**src/rtl/fifo_banco_pkg.sv**
```systemverilog
// Shared constants and types for the four-lane elastic buffer (fifo_banco_4).
package fifo_banco_pkg;

    // Default lane geometry and thresholds
    localparam int unsigned DATA_WIDTH_DEF   = 8;
    localparam int unsigned DEPTH_DEF        = 8;
    localparam int unsigned ALMOST_FULL_DEF  = 6;
    localparam int unsigned ALMOST_EMPTY_DEF = 1;

    // Derived widths for the default depth
    localparam int unsigned PTR_W = $clog2(DEPTH_DEF);
    localparam int unsigned CNT_W = PTR_W + 1;

    // Number of independent lanes in the bank
    localparam int unsigned NUM_LANES = 4;

    // What a lane does to its occupancy on a given edge
    typedef enum logic [1:0] {
        LANE_IDLE = 2'b00,
        LANE_PUSH = 2'b01,
        LANE_POP  = 2'b10,
        LANE_BOTH = 2'b11
    } lane_op_e;

    function automatic lane_op_e lane_op(input logic push_ok, input logic pop_ok);
        return lane_op_e'({pop_ok, push_ok});
    endfunction

endpackage

```
**src/rtl/fifo_carril.sv**
```systemverilog
// Single-lane FIFO: memory, pointers, occupancy count, status flags and the
// optional sticky overflow bit (built only when FIFO_BANCO_ERR_EN is defined).
module fifo_carril
    import fifo_banco_pkg::*;
#(
    parameter int unsigned DATA_WIDTH   = DATA_WIDTH_DEF,
    parameter int unsigned DEPTH        = DEPTH_DEF,
    parameter int unsigned ALMOST_FULL  = ALMOST_FULL_DEF,
    parameter int unsigned ALMOST_EMPTY = ALMOST_EMPTY_DEF
) (
    input  logic                  clk_i,
    input  logic                  rst_i,
    input  logic [DATA_WIDTH-1:0] data_i,
    input  logic                  push_i,
    input  logic                  pop_i,
    output logic [DATA_WIDTH-1:0] data_o,
    output logic                  valid_o,
    output logic                  full_o,
    output logic                  empty_o,
    output logic                  almost_full_o,
    output logic                  almost_empty_o,
    output logic                  error_o
);

    localparam int unsigned AW = $clog2(DEPTH);
    localparam int unsigned CW = AW + 1;
    localparam logic [CW-1:0] CNT_FULL = CW'(DEPTH);
    localparam logic [CW-1:0] CNT_AF   = CW'(ALMOST_FULL);
    localparam logic [CW-1:0] CNT_AE   = CW'(ALMOST_EMPTY);

    logic [DATA_WIDTH-1:0] mem_q [DEPTH];
    logic [AW-1:0]         wr_ptr_q, wr_ptr_d;
    logic [AW-1:0]         rd_ptr_q, rd_ptr_d;
    logic [CW-1:0]         cnt_q, cnt_d;
    logic [DATA_WIDTH-1:0] data_q, data_d;
    logic                  valid_q, valid_d;
    logic                  pop_ok, push_ok;
    lane_op_e              op;

    // A pop needs stored data; a push needs room, or a slot freed by a same-cycle pop.
    // No write-to-read bypass: on an empty lane only the push is taken.
    assign pop_ok  = pop_i && (cnt_q != '0);
    assign push_ok = push_i && ((cnt_q != CNT_FULL) || pop_ok);
    assign op      = lane_op(push_ok, pop_ok);

    // Next-state for pointers, count and the registered read port
    always_comb begin
        wr_ptr_d = wr_ptr_q;
        rd_ptr_d = rd_ptr_q;
        cnt_d    = cnt_q;
        data_d   = data_q;
        valid_d  = 1'b0;
        if (push_ok) begin
            wr_ptr_d = wr_ptr_q + AW'(1);
        end
        if (pop_ok) begin
            rd_ptr_d = rd_ptr_q + AW'(1);
            data_d   = mem_q[rd_ptr_q];
            valid_d  = 1'b1;
        end
        case (op)
            LANE_PUSH: cnt_d = cnt_q + CW'(1);
            LANE_POP:  cnt_d = cnt_q - CW'(1);
            default:   cnt_d = cnt_q;
        endcase
    end

    // Lane state registers; reset discards all stored data at once
    always_ff @(posedge clk_i or posedge rst_i) begin
        if (rst_i) begin
            wr_ptr_q <= '0;
            rd_ptr_q <= '0;
            cnt_q    <= '0;
            data_q   <= '0;
            valid_q  <= 1'b0;
        end else begin
            wr_ptr_q <= wr_ptr_d;
            rd_ptr_q <= rd_ptr_d;
            cnt_q    <= cnt_d;
            data_q   <= data_d;
            valid_q  <= valid_d;
        end
    end

    // Storage array, intentionally not reset
    always_ff @(posedge clk_i) begin
        if (push_ok) begin
            mem_q[wr_ptr_q] <= data_i;
        end
    end

    assign data_o         = data_q;
    assign valid_o        = valid_q;
    assign full_o         = (cnt_q == CNT_FULL);
    assign empty_o        = (cnt_q == '0);
    assign almost_full_o  = (cnt_q >= CNT_AF);
    assign almost_empty_o = (cnt_q <= CNT_AE);

`ifdef FIFO_BANCO_ERR_EN
    logic err_q, err_d;

    assign err_d = err_q | (push_i & ~push_ok);

    // Sticky overflow flag, cleared only by reset
    always_ff @(posedge clk_i or posedge rst_i) begin
        if (rst_i) begin
            err_q <= 1'b0;
        end else begin
            err_q <= err_d;
        end
    end

    assign error_o = err_q;
`else
    assign error_o = 1'b0;
`endif

endmodule

```
**src/rtl/fifo_banco_4.sv**
```systemverilog
// Four-lane elastic buffer downstream of the recirculator: one independent
// FIFO per lane plus an aggregate pause flag. Optional macro FIFO_BANCO_ERR_EN
// enables the sticky per-lane overflow flags on `error`.
module fifo_banco_4
    import fifo_banco_pkg::*;
#(
    parameter int unsigned DATA_WIDTH   = DATA_WIDTH_DEF,
    parameter int unsigned DEPTH        = DEPTH_DEF,
    parameter int unsigned ALMOST_FULL  = ALMOST_FULL_DEF,
    parameter int unsigned ALMOST_EMPTY = ALMOST_EMPTY_DEF
) (
    input  logic                  clk,
    input  logic                  reset,
    input  logic [DATA_WIDTH-1:0] data_in0,
    input  logic [DATA_WIDTH-1:0] data_in1,
    input  logic [DATA_WIDTH-1:0] data_in2,
    input  logic [DATA_WIDTH-1:0] data_in3,
    input  logic                  valid_in0,
    input  logic                  valid_in1,
    input  logic                  valid_in2,
    input  logic                  valid_in3,
    input  logic                  pop0,
    input  logic                  pop1,
    input  logic                  pop2,
    input  logic                  pop3,
    output logic [DATA_WIDTH-1:0] data_out0,
    output logic [DATA_WIDTH-1:0] data_out1,
    output logic [DATA_WIDTH-1:0] data_out2,
    output logic [DATA_WIDTH-1:0] data_out3,
    output logic                  valid_out0,
    output logic                  valid_out1,
    output logic                  valid_out2,
    output logic                  valid_out3,
    output logic [NUM_LANES-1:0]  full,
    output logic [NUM_LANES-1:0]  empty,
    output logic [NUM_LANES-1:0]  almost_full,
    output logic [NUM_LANES-1:0]  almost_empty,
    output logic                  pause,
    output logic [NUM_LANES-1:0]  error
);

    logic [DATA_WIDTH-1:0] din  [NUM_LANES];
    logic [DATA_WIDTH-1:0] dout [NUM_LANES];
    logic [NUM_LANES-1:0]  vin, popv, vout;

    assign din[0] = data_in0;
    assign din[1] = data_in1;
    assign din[2] = data_in2;
    assign din[3] = data_in3;
    assign vin    = {valid_in3, valid_in2, valid_in1, valid_in0};
    assign popv   = {pop3, pop2, pop1, pop0};

    for (genvar g = 0; g < NUM_LANES; g++) begin : g_lane
        fifo_carril #(
            .DATA_WIDTH  (DATA_WIDTH),
            .DEPTH       (DEPTH),
            .ALMOST_FULL (ALMOST_FULL),
            .ALMOST_EMPTY(ALMOST_EMPTY)
        ) u_carril (
            .clk_i         (clk),
            .rst_i         (reset),
            .data_i        (din[g]),
            .push_i        (vin[g]),
            .pop_i         (popv[g]),
            .data_o        (dout[g]),
            .valid_o       (vout[g]),
            .full_o        (full[g]),
            .empty_o       (empty[g]),
            .almost_full_o (almost_full[g]),
            .almost_empty_o(almost_empty[g]),
            .error_o       (error[g])
        );
    end

    assign data_out0  = dout[0];
    assign data_out1  = dout[1];
    assign data_out2  = dout[2];
    assign data_out3  = dout[3];
    assign valid_out0 = vout[0];
    assign valid_out1 = vout[1];
    assign valid_out2 = vout[2];
    assign valid_out3 = vout[3];

    assign pause = |almost_full;

endmodule

```
**config.mk**
```make
export PLATFORM = asap7
export DESIGN_NAME = fifo_banco_4
export DESIGN_NICKNAME = d
export VERILOG_FILES = /design/src/rtl/fifo_banco_pkg.sv /design/src/rtl/fifo_carril.sv /design/src/rtl/fifo_banco_4.sv
export SDC_FILE = /design/constraint.sdc
export NUM_CORES = 1
export LEC_CHECK = 0
export ABC_AREA = 1
export ABC_CLOCK_PERIOD_IN_PS = 550
export BUFFER_PORTS_ARGS = -buffer_cell BUFx2_ASAP7_75t_R
export CAP_MARGIN = 0
export CORE_ASPECT_RATIO = 1.4
export CORE_UTILIZATION = 30
export CORNER = BC
export CTS_BUF_LIST = BUFx16f_ASAP7_75t_R
export DETAILED_ROUTE_END_ITERATION = 12
export PLACE_DENSITY = 0.44
export SLEW_MARGIN = 20
export SYNTH_ARGS = -nofsm -noshare
export SYNTH_HDL_FRONTEND = slang
export SYNTH_HIERARCHICAL = 1
export SYNTH_MINIMUM_KEEP_SIZE = 0
export SYNTH_SLANG_ARGS = --single-unit
export TNS_END_PERCENT = 30
```
**constraint.sdc**
```tcl
# times in ps, capacitances in fF
create_clock -name clk -period 550 [get_ports clk]
set_input_delay 82.5 -clock clk [delete_from_list [all_inputs] [get_ports clk]]
set_output_delay 82.5 -clock clk [all_outputs]
set_load 2 [all_outputs]
```
# After elaboration in Yosys (flattened, before gate mapping)
# Memories as Yosys holds them, arrays and structs flattened. A register that Yosys moved wholly into a read port is not among the register bits.
# Index checks and enable logic that the tools add are counted.
# classes
n_addsub	16
multipliers	0
div	0
n_lt_le_gt_ge	8
eq_ne	16
shift	0
n_mux	16
bitwise_logic	0
n_reduce_logical	25
# ops
cell	n
one-hot mux 4 bit (2 select lines)	4
adder 3 x 1 -> 3 bit (second input constant)	8
adder 4 x 1 -> 4 bit (second input constant)	4
== test 4 bit (second input constant)	4
>= comparator 4 x 3 -> 1 bit (second input constant)	4
<= comparator 4 x 1 -> 1 bit (second input constant)	4
logical NOT 4 bit	4
inequality test 4 bit (second input constant)	4
nonzero test 4 bit	4
subtractor 4 x 1 -> 4 bit (second input constant)	4
two-way mux 1 bit	12
== test 2 x 1 -> 1 bit (second input constant)	4
== test 2 bit (second input constant)	4
logical AND 1 bit	8
nonzero test 2 bit	4
logical OR 1 bit	4
OR reduction 4 bit	1
# totals
register_bits	44
latch_bits	0
ram_bits	256
rom_bits	0
input_bits	42
out_inout_bits	57
word_cells	101
mem_count	4
# mem_list
memory	depth	width	read_ports	rd_clocked_by_memory_dff	write_ports	line	text
g_lane[0].u_carril.mem_q	8	8	1	1	1	fifo_carril.sv:31	logic [DATA_WIDTH-1:0] mem_q [DEPTH];
g_lane[1].u_carril.mem_q	8	8	1	1	1	fifo_carril.sv:31	
g_lane[2].u_carril.mem_q	8	8	1	1	1	fifo_carril.sv:31	
g_lane[3].u_carril.mem_q	8	8	1	1	1	fifo_carril.sv:31	

# Logic depth before layout (Yosys ltp)
# Gate-level depths: netlist (run 1).
# depth
ltp_word	6
mapped_depth	9
ltp_nobuf	8

# Cells and area by module
# Netlist (run 1), hierarchy kept.
# modules_own_cells
mod	n_inst	cells_each	area_each_um2	seq_area_each_um2
fifo_carril	4	476	62.082	25.865
fifo_banco_4	1	3	0.437	0.000

# Worst setup path after synthesis (run 1)
# No wires, ideal clock.
# synth_timing
path_type	reg-to-output
from	reg g_lane[2].u_carril.cnt_q[2]
to	out pause
arrival_time_ps	127.0
required_time_ps	467.5
setup_slack_ps	340.5
path_stages_with_launch	6
n_path_buf	1
path_cell_list	DFFASRHQNx1 -> BUFx6f -> INVx1 -> AO21x1 -> NOR2x2 -> NAND2x2
# synth_via
elab_chain_cells	2
# synth_rtl
element	line	text
from (decl)	fifo_carril.sv:34	logic [CW-1:0] cnt_q, cnt_d;
from (signal assigned)	fifo_carril.sv:79	cnt_q <= cnt_d;
>= comparator 4 x 3 -> 1 bit	fifo_carril.sv:96	assign almost_full_o = (cnt_q >= CNT_AF);
named net almost_full[2]	fifo_banco_4.sv:36	output logic [NUM_LANES-1:0] almost_full,
OR reduction 4 bit	fifo_banco_4.sv:84	assign pause = |almost_full;
to (decl)	fifo_banco_4.sv:38	output logic pause,
# The timed path passes the listed nets, and every way through them passes these cells.

# Worst setup path in the final report (run 1)
# layout_timing
from	reg g_lane[0].u_carril.cnt_q[2]
to	out pause
# layout_via
elab_chain_cells	2
# layout_rtl
element	line
from (decl)	fifo_carril.sv:34
from (signal assigned)	fifo_carril.sv:79
>= comparator 4 x 3 -> 1 bit	fifo_carril.sv:96
OR reduction 4 bit	fifo_banco_4.sv:84
# Every way passes these cells.

==> results of run 1 <==
[through the flow]
step	utilization	area (µm²)	instances
4_1_cts	0.320	262	2267
3_3_place_gp	0.310	255	2231
6_report	0.320	262	2267
5_1_grt	0.320	262	2267
3_5_place_dp	0.311	255	2235
2_1_floorplan	-	252	1979
[worst reg2reg max path: cells and delay by family, from the launching register on]
| family | cells | stage delay, ps |
|---|---|---|
| flops | 1 | 63 |
| buf+inv | 1 | 23 |
| simple gates | 5 | 107 |
| compound gates | 1 | 55 |
[path summary, 6_finish.rpt]
path / from / endpoint / slack [ps] / cells past startpoint
max in group asynchronous: reset / g_lane[3].u_carril/rd_ptr_q[2] / 453 / 2
setup / recovery: g_lane[0].u_carril/cnt_q[2] / pause / 235 / 5
setup reg to reg: g_lane[1].u_carril/cnt_q[3] / g_lane[1].u_carril/cnt_q[1] / 286 / 7
hold / removal: data_in3[4] / g_lane[3].u_carril/mem_q[6][4] / 42 / 2
min in group asynchronous: reset / g_lane[0].u_carril/cnt_q[3] / 64 / 2
hold reg to reg: g_lane[1].u_carril/mem_q[7][3] / g_lane[1].u_carril/mem_q[7][3] / 45 / 2
[power groups by stage]
stage | Clock (µW) | Combinational (µW) | Sequential, µW
finish | 660 | 2540 | 2000
global route | 703 | 2680 | 2030
CTS | 680 | 2570 | 2010
detailed placement | 0 | 2560 | 2040
global placement | 0 | 2540 | 2040
floorplan | 0 | 2380 | 1940
[registers in the layout, summed over array words and instances (netlist names)]
register                  flops
g_lane.u_carril/valid_o       4
g_lane.u_carril/mem_q       256
g_lane.u_carril/cnt_q        16
g_lane.u_carril/rd_ptr_q     12
g_lane.u_carril/data_o       32
g_lane.u_carril/wr_ptr_q     12
[per-layer routing]
metal	vias up	track usage	share of wire
M7	-	0	0
M6	0	0	0
M5	0	0.0121	0.023
M4	70	0.0100	0.043
M3	410	0.144	0.52
M2	8361	0.148	0.41
M1	6143	-	-
[logic make-up (layout without fill, tap and decap cells)]
family | count (synthesis) | count (layout) | share of synthesized area
AOI/OAI and AO/OA | 544 | 544 | 0.222
xor gates and xnor gates | 36 | 36 | 0.0234
buffers and inverters | 352 | 390 | 0.0949
DFF | 332 | 332 | 0.416
other | 8 | 80 | 0.00141
and+or+nand+nor | 635 | 635 | 0.242
[cell type report]
class / count / area, µm² / area share
clock buffers: 19 / 6.09 / 0.0232
repair buffers: 102 / 8.11 / 0.0309
multi-input cells: 1215 / 121 / 0.463
well taps: 250 / 7.29 / 0.0278
flip-flops and latches: 332 / 103 / 0.395
clock inverters: 13 / 0.802 / 0.00306
tie cells: 80 / 3.50 / 0.0133
inverters: 256 / 11.6 / 0.0443
[layout by cell type, fill, tap and decap left out]
master,count
OA211x2_ASAP7_75t_R,64
XOR2x2_ASAP7_75t_R,32
AO21x1_ASAP7_75t_R,204
INVx2_ASAP7_75t_R,8
TIELOx1_ASAP7_75t_R,4
NAND2x1_ASAP7_75t_R,268
OA21x2_ASAP7_75t_R,128
NOR2x2_ASAP7_75t_R,6
OAI21x1_ASAP7_75t_R,116
AO21x2_ASAP7_75t_R,24
BUFx12_ASAP7_75t_R,1
NOR3x1_ASAP7_75t_R,4
INVx4_ASAP7_75t_R,2
NOR2x1_ASAP7_75t_R,256
INVx3_ASAP7_75t_R,7
INVx5_ASAP7_75t_R,4
AOI21x1_ASAP7_75t_R,8
BUFx6f_ASAP7_75t_R,3
BUFx10_ASAP7_75t_R,2
NAND2x2_ASAP7_75t_R,49
DFFHQNx1_ASAP7_75t_R,256
NAND3x1_ASAP7_75t_R,16
AND2x2_ASAP7_75t_R,4
DFFASRHQNx1_ASAP7_75t_R,76
BUFx2_ASAP7_75t_R,94
AND3x1_ASAP7_75t_R,32
TIEHIx1_ASAP7_75t_R,76
BUFx16f_ASAP7_75t_R,19
INVx1_ASAP7_75t_R,248
XOR2x1_ASAP7_75t_R,4
BUFx3_ASAP7_75t_R,2
==> results.json, run 1 <==
{
  "synth.cells.most_frequent": "268 x NAND2x1_ASAP7_75t_R, 256 x DFFHQNx1_ASAP7_75t_R, 256 x NOR2x1_ASAP7_75t_R, 244 x INVx1_ASAP7_75t_R, 204 x AO21x1_ASAP7_75t_R",
  "layout_worst_path_cycle_share": 0.572,
  "ant_nets": 0,
  "worst_slack_ps": 235,
  "total_core_area_um2": 820,
  "crit_required_ps": 468,
  "initial_utilization": 0.303,
  "cts_tree": "built",
  "dp_hpwl_mm": 3.54,
  "fmaxAchievable_mhz": 3180,
  "yosys_register_bits": 332,
  "globalRouteTotalUtil": 0.0652,
  "p_leak_uw": 0.143,
  "hold_path.class": "input pin to flop",
  "finalWeightedCongestion": 0.531,
  "routed_wirelength_mm": 5.17,
  "grt_first_pass_wirelength_mm": 7.95,
  "syn_area_um2": 249,
  "syn2layout_area_growth_pct": 5.40,
  "synthesized_area_divided_by_synthesized_cell_count_um2": 0.130,
  "setup_repair_after_global_routing_missed_its_margin": "false",
  "crit_chain": "INVx1 -> AO21x1 -> NOR2x2 -> NAND2x2 -> BUFx2",
  "pwr-share-clk": 0.127,
  "cts_hold_buffers": 0,
  "cts.reportedPaths.clkPinSlew_ps": 15,
  "antenna-diode-count": 0,
  "synthArstFlopShare": 0.229,
  "timing.hold.ws_ps": 42.0,
  "setup_viol": 0,
  "drive_above_1_share": 0.223,
  "dr_wl_m3_mm": 2.70,
  "grt_pass1_vias": 13994,
  "comb_power_share": 0.488,
  "cts_htree_levels": 1,
  "remaining_global_route_overflow": 0,
  "nFillCells": 3886,
  "fp.dieArea_um2": 950,
  "report.final.hold_viol_count": 0,
  "yosys.cell_count.top_type": "NAND2x1_ASAP7_75t_R",
  "placement_rows": 125,
  "cts-buffers-inserted": 19,
  "worst-setup-path-type": "flop to primary output",
  "run_status": "finished, final reports clean",
  "worstPathArrival_ps": 232,
  "post-cts-setup-buffer-count": 0,
  "synthFlopType": "DFFHQNx1_ASAP7_75t_R",
  "design.portCount": 99,
  "totalNegativeSetupSlack_ps": 0,
  "synth_warnings": 36,
  "timing.critical_path.buf_inv": 2,
  "synth_top_area_cell": "DFFHQNx1_ASAP7_75t_R",
  "total_power_uw": 5200,
  "netSwitchingPower_uw": 1990,
  "timing.critical_path.fanout_max": 5,
  "max_slew.worst_pin.slew_ps": 231,
  "wl_m4_um": 221,
  "cell_type_of_the_slowest_stage_on_the_worst_timing_path": "DFFASRHQNx1_ASAP7_75t_R",
  "initialDrtViolationCount": 184,
  "seq_area_frac_synth": 0.416,
  "postSynthCellCount": 1907,
  "synth_top_area_share": 0.300,
  "max-cap-violations": 0,
  "vias_per_cell": 6.61,
  "cts_root_buf": "BUFx16f_ASAP7_75t_R",
  "grt_max_degree": 67,
  "slew_headroom": 0.278,
  "yosys.cell_types.count": 28,
  "drtPass1Iterations": 4,
  "setup.worst_path.end_class": "primary output",
  "clock_sink_count": 332,
  "dp_slack_ps": 285,
  "cell_type_group_with_the_largest_total_delay_on_the_critical_path": "flip-flops",
  "finish.net_count": 2048,
  "sequentialPowerShare": 0.386,
  "cell_internal_pwr_uw": 3210,
  "worstSetupStartpointType": "flop",
  "placement.io_buffers": 94,
  "cp_slowest_stage_delay_ps": 61,
  "finalWorstPathRequiredPeriod_ps": 315,
  "clk_latency_ps": 58,
  "cts_repair_resize_count": 0,
  "net_switching_share_of_the_total_power": 0.383,
  "m2Wirelength_mm": 2.14,
  "via_count": 14984,
  "peakVddDrop_mv": 3.78,
  "fin_skew_ps": 6.42,
  "die_height_um": 36.1,
  "power.density_nw_per_um2": 19800,
  "drc": 0,
  "synth.area.top_cells": "DFFHQNx1_ASAP7_75t_R 30%, DFFASRHQNx1_ASAP7_75t_R 12%, NAND2x1_ASAP7_75t_R 9.4%",
  "slew_viol_final": 0,
  "die_x_um": 26.3,
  "clockBufferDepth": 3,
  "detail_route.wl_per_cell_um": 2.28
}
Power figures use the tool's default switching activity.
==> inputs of run 2 (changes only) <==
--- a/config.mk
+++ b/config.mk
@@ -6,7 +6,7 @@
 export NUM_CORES = 1
 export LEC_CHECK = 0
 export ABC_AREA = 1
-export ABC_CLOCK_PERIOD_IN_PS = 550
+export ABC_CLOCK_PERIOD_IN_PS = 270
 export BUFFER_PORTS_ARGS = -buffer_cell BUFx2_ASAP7_75t_R
 export CAP_MARGIN = 0
 export CORE_ASPECT_RATIO = 1.4
@@ -14,7 +14,7 @@
 export CORNER = BC
 export CTS_BUF_LIST = BUFx16f_ASAP7_75t_R
 export DETAILED_ROUTE_END_ITERATION = 12
-export PLACE_DENSITY = 0.44
+export PLACE_DENSITY = 0.46
 export SLEW_MARGIN = 20
 export SYNTH_ARGS = -nofsm -noshare
 export SYNTH_HDL_FRONTEND = slang
==> constraint.sdc (replaced) <==
# times in ps, capacitances in fF
create_clock -name clk -period 270 [get_ports clk]
set_input_delay 40.5 -clock clk [delete_from_list [all_inputs] [get_ports clk]]
set_output_delay 40.5 -clock clk [all_outputs]
set_load 2 [all_outputs]
==> results.json, run 2 (synthesis gave the netlist of run 1 again) <==
{
  "power.density_nw_per_um2": 40100,
  "worst-setup-path-type": "flop to primary output",
  "finish.net_count": 2103,
  "cell_type_of_the_slowest_stage_on_the_worst_timing_path": "DFFASRHQNx1_ASAP7_75t_R",
  "ant_nets": 0,
  "detail_route.wl_per_cell_um": 2.13,
  "clk_latency_ps": 60,
  "timing.reg2reg.worst_path_depth": 8,
  "most_common_library_cell_in_the_layout_ignoring_fill_and_taps": "NAND2x1_ASAP7_75t_R",
  "grt_first_pass_wirelength_mm": 7.65,
  "syn2layout_area_growth_pct": 7.53,
  "cts.reportedPaths.clkPinSlew_ps": 14,
  "max-cap-violations": 0,
  "crit_chain": "INVx1 -> AO21x1 -> NOR2x2 -> NAND2x2 -> BUFx2",
  "finished_cell_area_um2": 267,
  "setup_viol": 0,
  "routed_wirelength_mm": 4.95,
  "slew_headroom": 0.482,
  "remaining_global_route_overflow": 0,
  "initial_utilization": 0.303,
  "report.final.hold_viol_count": 0,
  "die_x_um": 26.3,
  "run_status": "finished, final reports clean",
  "setup_repair_after_global_routing_missed_its_margin": "false",
  "top_register": "g_lane.u_carril/mem_q",
  "drc": 0,
  "number_of_flip_flops_in_the_largest_register": 256,
  "vias_per_cell": 6.54,
  "cts_htree_levels": 1,
  "cts-buffers-inserted": 20,
  "dpl_cell_area_um2": 257,
  "slew_viol_final": 0,
  "timing.hold.worst_path_depth": 3,
  "dp_hpwl_mm": 3.44,
  "setup.worst_path.end_class": "primary output",
  "finalWorstPathRequiredPeriod_ps": 260,
  "hold_path.class": "input pin to flop",
  "drive_above_1_share": 0.247,
  "worstPathArrival_ps": 219,
  "cts_root_buf": "BUFx16f_ASAP7_75t_R",
  "initialDrtViolationCount": 262,
  "timing.critical_path.fanout_max": 5,
  "grt_max_degree": 67,
  "cp_slowest_stage_delay_ps": 61,
  "max_slew.worst_pin.slew_ps": 166,
  "clock_sink_count": 332,
  "p_leak_uw": 0.147,
  "antenna-diode-count": 0,
  "total_core_area_um2": 820,
  "crit_required_ps": 230,
  "placement.io_buffers": 94,
  "clockBufferDepth": 3,
  "layout_worst_path_cycle_share": 0.962,
  "fp.dieArea_um2": 950,
  "cts_tree": "built",
  "peakVddDrop_mv": 8.14,
  "worstSetupStartpointType": "flop",
  "fin_skew_ps": 5.49,
  "globalRouteTotalUtil": 0.0622,
  "nFillCells": 3867,
  "via_count": 15198,
  "finalWeightedCongestion": 0.543,
  "die_height_um": 36.1,
  "totalNegativeSetupSlack_ps": 0,
  "layout.cells.most_common_list": "268 x NAND2x1_ASAP7_75t_R, 256 x NOR2x1_ASAP7_75t_R, 256 x DFFHQNx1_ASAP7_75t_R",
  "fmaxAchievable_mhz": 3850,
  "grt_pass1_vias": 14049,
  "drtPass1Iterations": 4,
  "placement_rows": 125,
  "design.portCount": 99
}
run 2: changes by cell type in the layout (fill, tap and decap cells not counted), sizes merged:
cell	delta
BUF	+56
CKINVDC	+1
INV	+1
run 2: repair_timing:
item / in CTS / in global routing
setup buffers: 2 / 0
endpoints found under the setup margin: 1 / 1
resized for setup: 3 / 1
pin swaps: 0 / 0
hold buffers: 34 / 0
endpoints found under the hold margin: 127 / 0
run 2: per-stage QoR:
stage	hold slack, ps	util	setup WS, ps	power [µW]	std cells
floorplan	43.4	-	63.8	8790	1979
global placement	44.4	0.313	37.5	9310	2253
detailed placement	44.3	0.313	36.0	9330	2253
CTS	3.25	0.326	2.15	10800	2325
global route	5.14	0.326	0.316	11100	2325
finish	12.7	0.326	10.3	10700	2325
run 2: layout make-up:
class	count	area (µm²)	share of cell area
clock inverters	15	1.33	0.00496
flip-flops and latches	332	103	0.387
inverters	256	11.7	0.0436
multi-input cells	1215	121	0.454
well taps	250	7.29	0.0273
tie cells	80	3.50	0.0131
repair buffers	156	12.2	0.0456
clock buffers	21	6.74	0.0252
run 2: where the power goes:
group	switching, µW	internal, µW
registers	565	3420
logic	2800	2470
clock network	723	738
total	4090	6620
run 2: final timing paths:
kind	startpoint	endpoint	slack, ps
max in group asynchronous	reset	g_lane[1].u_carril/valid_o	217
worst min register to register	g_lane[3].u_carril/mem_q[7][3]	g_lane[3].u_carril/mem_q[7][3]	45
worst max-delay path	g_lane[1].u_carril/cnt_q[2]	pause	10
min in group asynchronous	reset	g_lane[0].u_carril/data_o[2]	16
worst min-delay path	data_in3[2]	g_lane[3].u_carril/mem_q[4][2]	13
worst max register to register	g_lane[1].u_carril/cnt_q[3]	g_lane[1].u_carril/mem_q[7][5]	38
run 2: critical path: cells and delay by family, from the launching register on:
| kind | cells | cell delay (ps) |
|---|---|---|
| flops | 1 | 61 |
| buf+inv | 2 | 50 |
| compound gates | 1 | 26 |
| simple gates | 2 | 21 |
run 2: routing by layer:
layer  up-vias  global-route usage  wire length, µm
M5           0              0.0133              125
M3         399               0.134             2520
M7           -                   0                0
M2        8461               0.142             2070
M1        6256                   -                -
M6           0                   0                0
M4          82              0.0112              232
==> inputs of run 3 (changes only) <==
==> constraint.sdc (replaced) <==
# times in ps, capacitances in fF
create_clock -name clk -period 270 [get_ports clk]
set_input_delay 40.5 -clock clk [delete_from_list [all_inputs] [get_ports clk]]
set_output_delay 40.5 -clock clk [all_outputs]
set_load 10 [all_outputs]
==> results.json, run 3 (synthesis gave the netlist of run 1 again) <==
{
  "cts_root_buf": "BUFx16f_ASAP7_75t_R",
  "number_of_flip_flops_in_the_largest_register": 256,
  "slew_headroom": 0.534,
  "worst-setup-path-type": "flop to primary output",
  "cp_slowest_stage_delay_ps": 54,
  "finished_cell_area_um2": 267,
  "drtPass1Iterations": 4,
  "top_register": "g_lane.u_carril/mem_q",
  "layout.cells.most_common_list": "268 x NAND2x1_ASAP7_75t_R, 256 x NOR2x1_ASAP7_75t_R, 256 x DFFHQNx1_ASAP7_75t_R",
  "peakVddDrop_mv": 7.81,
  "dp_hpwl_mm": 3.43,
  "layout_worst_path_cycle_share": 0.942,
  "totalNegativeSetupSlack_ps": 0,
  "dpl_cell_area_um2": 257,
  "grt_pass1_vias": 14262,
  "worstPathArrival_ps": 214,
  "clock_sink_count": 332,
  "grt_max_degree": 67,
  "drive_above_1_share": 0.248,
  "fp.dieArea_um2": 950,
  "report.final.hold_viol_count": 0,
  "hold_path.class": "input pin to flop",
  "setup.reg_to_reg.worst_slack_ps": 38,
  "grt_first_pass_wirelength_mm": 7.71,
  "setup_repair_after_global_routing_missed_its_margin": "false",
  "placement.io_buffers": 94,
  "max-cap-violations": 0,
  "finish.net_count": 2108,
  "power.density_nw_per_um2": 41600,
  "run_status": "finished, final reports clean",
  "routed_wirelength_mm": 4.96,
  "timing.critical_path.fanout_max": 4,
  "cts-buffers-inserted": 19,
  "total_power_uw": 11100,
  "via_count": 15173,
  "die_height_um": 36.1,
  "fin_skew_ps": 5.83,
  "finalWeightedCongestion": 0.533,
  "cell_type_group_with_the_largest_total_delay_on_the_critical_path": "buffers and inverters",
  "finalWorstPathRequiredPeriod_ps": 254,
  "nFillCells": 3889,
  "crit_chain": "INVx1 -> AO21x1 -> NOR2x2 -> NAND2x2 -> BUFx2",
  "setup.worst_path.end_class": "primary output",
  "vias_per_cell": 6.51,
  "setup_viol": 0,
  "cell_type_of_the_slowest_stage_on_the_worst_timing_path": "DFFASRHQNx1_ASAP7_75t_R",
  "placement_rows": 125,
  "fmaxAchievable_mhz": 3930,
  "cts.reportedPaths.clkPinSlew_ps": 14,
  "design.portCount": 99,
  "layout.area.seq_um2": 103,
  "most_common_library_cell_in_the_layout_ignoring_fill_and_taps": "NAND2x1_ASAP7_75t_R",
  "ant_nets": 0,
  "slew_viol_final": 0,
  "detail_route.wl_per_cell_um": 2.13,
  "max_slew.worst_pin.slew_ps": 149,
  "initialDrtViolationCount": 183,
  "p_leak_uw": 0.147,
  "area_used_by_multi_input_combinational_logic_um2": 121,
  "cts_tree": "built",
  "initial_utilization": 0.303,
  "clockBufferDepth": 3,
  "crit_required_ps": 230,
  "clk_latency_ps": 60,
  "worstSetupStartpointType": "flop",
  "total_core_area_um2": 820,
  "remaining_global_route_overflow": 0,
  "drc": 0,
  "syn2layout_area_growth_pct": 7.53,
  "die_x_um": 26.3,
  "timing.critical_path.buf_inv": 2,
  "antenna-diode-count": 0,
  "cts_htree_levels": 1,
  "globalRouteTotalUtil": 0.0625
}
## run 3: cell count changes in the layout (fill, tap and decap cells not counted)
cell,previous run,this run
BUFx3_ASAP7_75t_R,21,28
INVx3_ASAP7_75t_R,10,6
BUFx2_ASAP7_75t_R,128,126
INVx6_ASAP7_75t_R,0,2
BUFx16f_ASAP7_75t_R,21,20
BUFx6f_ASAP7_75t_R,7,8
CKINVDCx16_ASAP7_75t_R,1,0
INVx2_ASAP7_75t_R,12,13
INVx8_ASAP7_75t_R,0,1
## run 3: tightest hold or removal path, stage by stage
cell,delay [ps]
BUFx2_ASAP7_75t_R,10
BUFx2_ASAP7_75t_R,16
OA21x2_ASAP7_75t_R,17
## run 3: cell type report
cell class,count,area share
clock buffers,20,0.0240
clock inverters,14,0.00376
inverters,256,0.0437
multi-input cells,1215,0.454
flip-flops and latches,332,0.387
well taps,250,0.0273
tie cells,80,0.0131
repair buffers,162,0.0479
## run 3: worst paths after layout
check	to	cells past startpoint	from
min reg2reg	g_lane[2].u_carril/mem_q[7][1]	2	g_lane[2].u_carril/mem_q[7][1]
max	pause	5	g_lane[0].u_carril/cnt_q[1]
min in group asynchronous	g_lane[2].u_carril/data_o[5]	2	reset
max reg2reg	g_lane[1].u_carril/mem_q[7][5]	8	g_lane[1].u_carril/cnt_q[3]
min	g_lane[3].u_carril/mem_q[2][6]	3	data_in3[6]
max in group asynchronous	g_lane[1].u_carril/valid_o	2	reset
## run 3: per-layer routing
layer,part of all wire,routed length (µm),global-route usage,up-vias
M7,0,0,0,-
M4,0.042,209,0.0106,85
M1,-,-,-,6264
M6,0,0,0,0
M5,0.027,136,0.0137,0
M2,0.41,2050,0.140,8449
M3,0.52,2560,0.137,375
## run 3: through the flow
stage | cells | util | setup WS [ps] | hold slack, ps
floorplan | 1979 | - | 49.5 | 43.4
global placement | 2255 | 0.313 | 38.5 | 44.3
detailed placement | 2255 | 0.313 | 36.7 | 44.2
CTS | 2329 | 0.326 | 2.22 | 3.29
global route | 2329 | 0.326 | 0.565 | 6.74
finish | 2329 | 0.326 | 15.7 | 11.5
## run 3: timing repair
action                                 4_1_cts  5_1_grt
endpoints found under the hold margin      123        0
setup endpoints to repair                    1        0
setup buffers                                8        0
hold buffers                                32        0
resized for setup                            6        0
## run 3: power breakdown
| group | leakage (µW) | switching, µW | total, µW | internal, µW |
|---|---|---|---|---|
| Sequential | 0.0472 | 555 | 3970 | 3420 |
| Combinational | 0.0924 | 3260 | 5760 | 2500 |
| Clock | 0.00719 | 698 | 1400 | 700 |
| Total | 0.147 | 4510 | 11100 | 6620 |
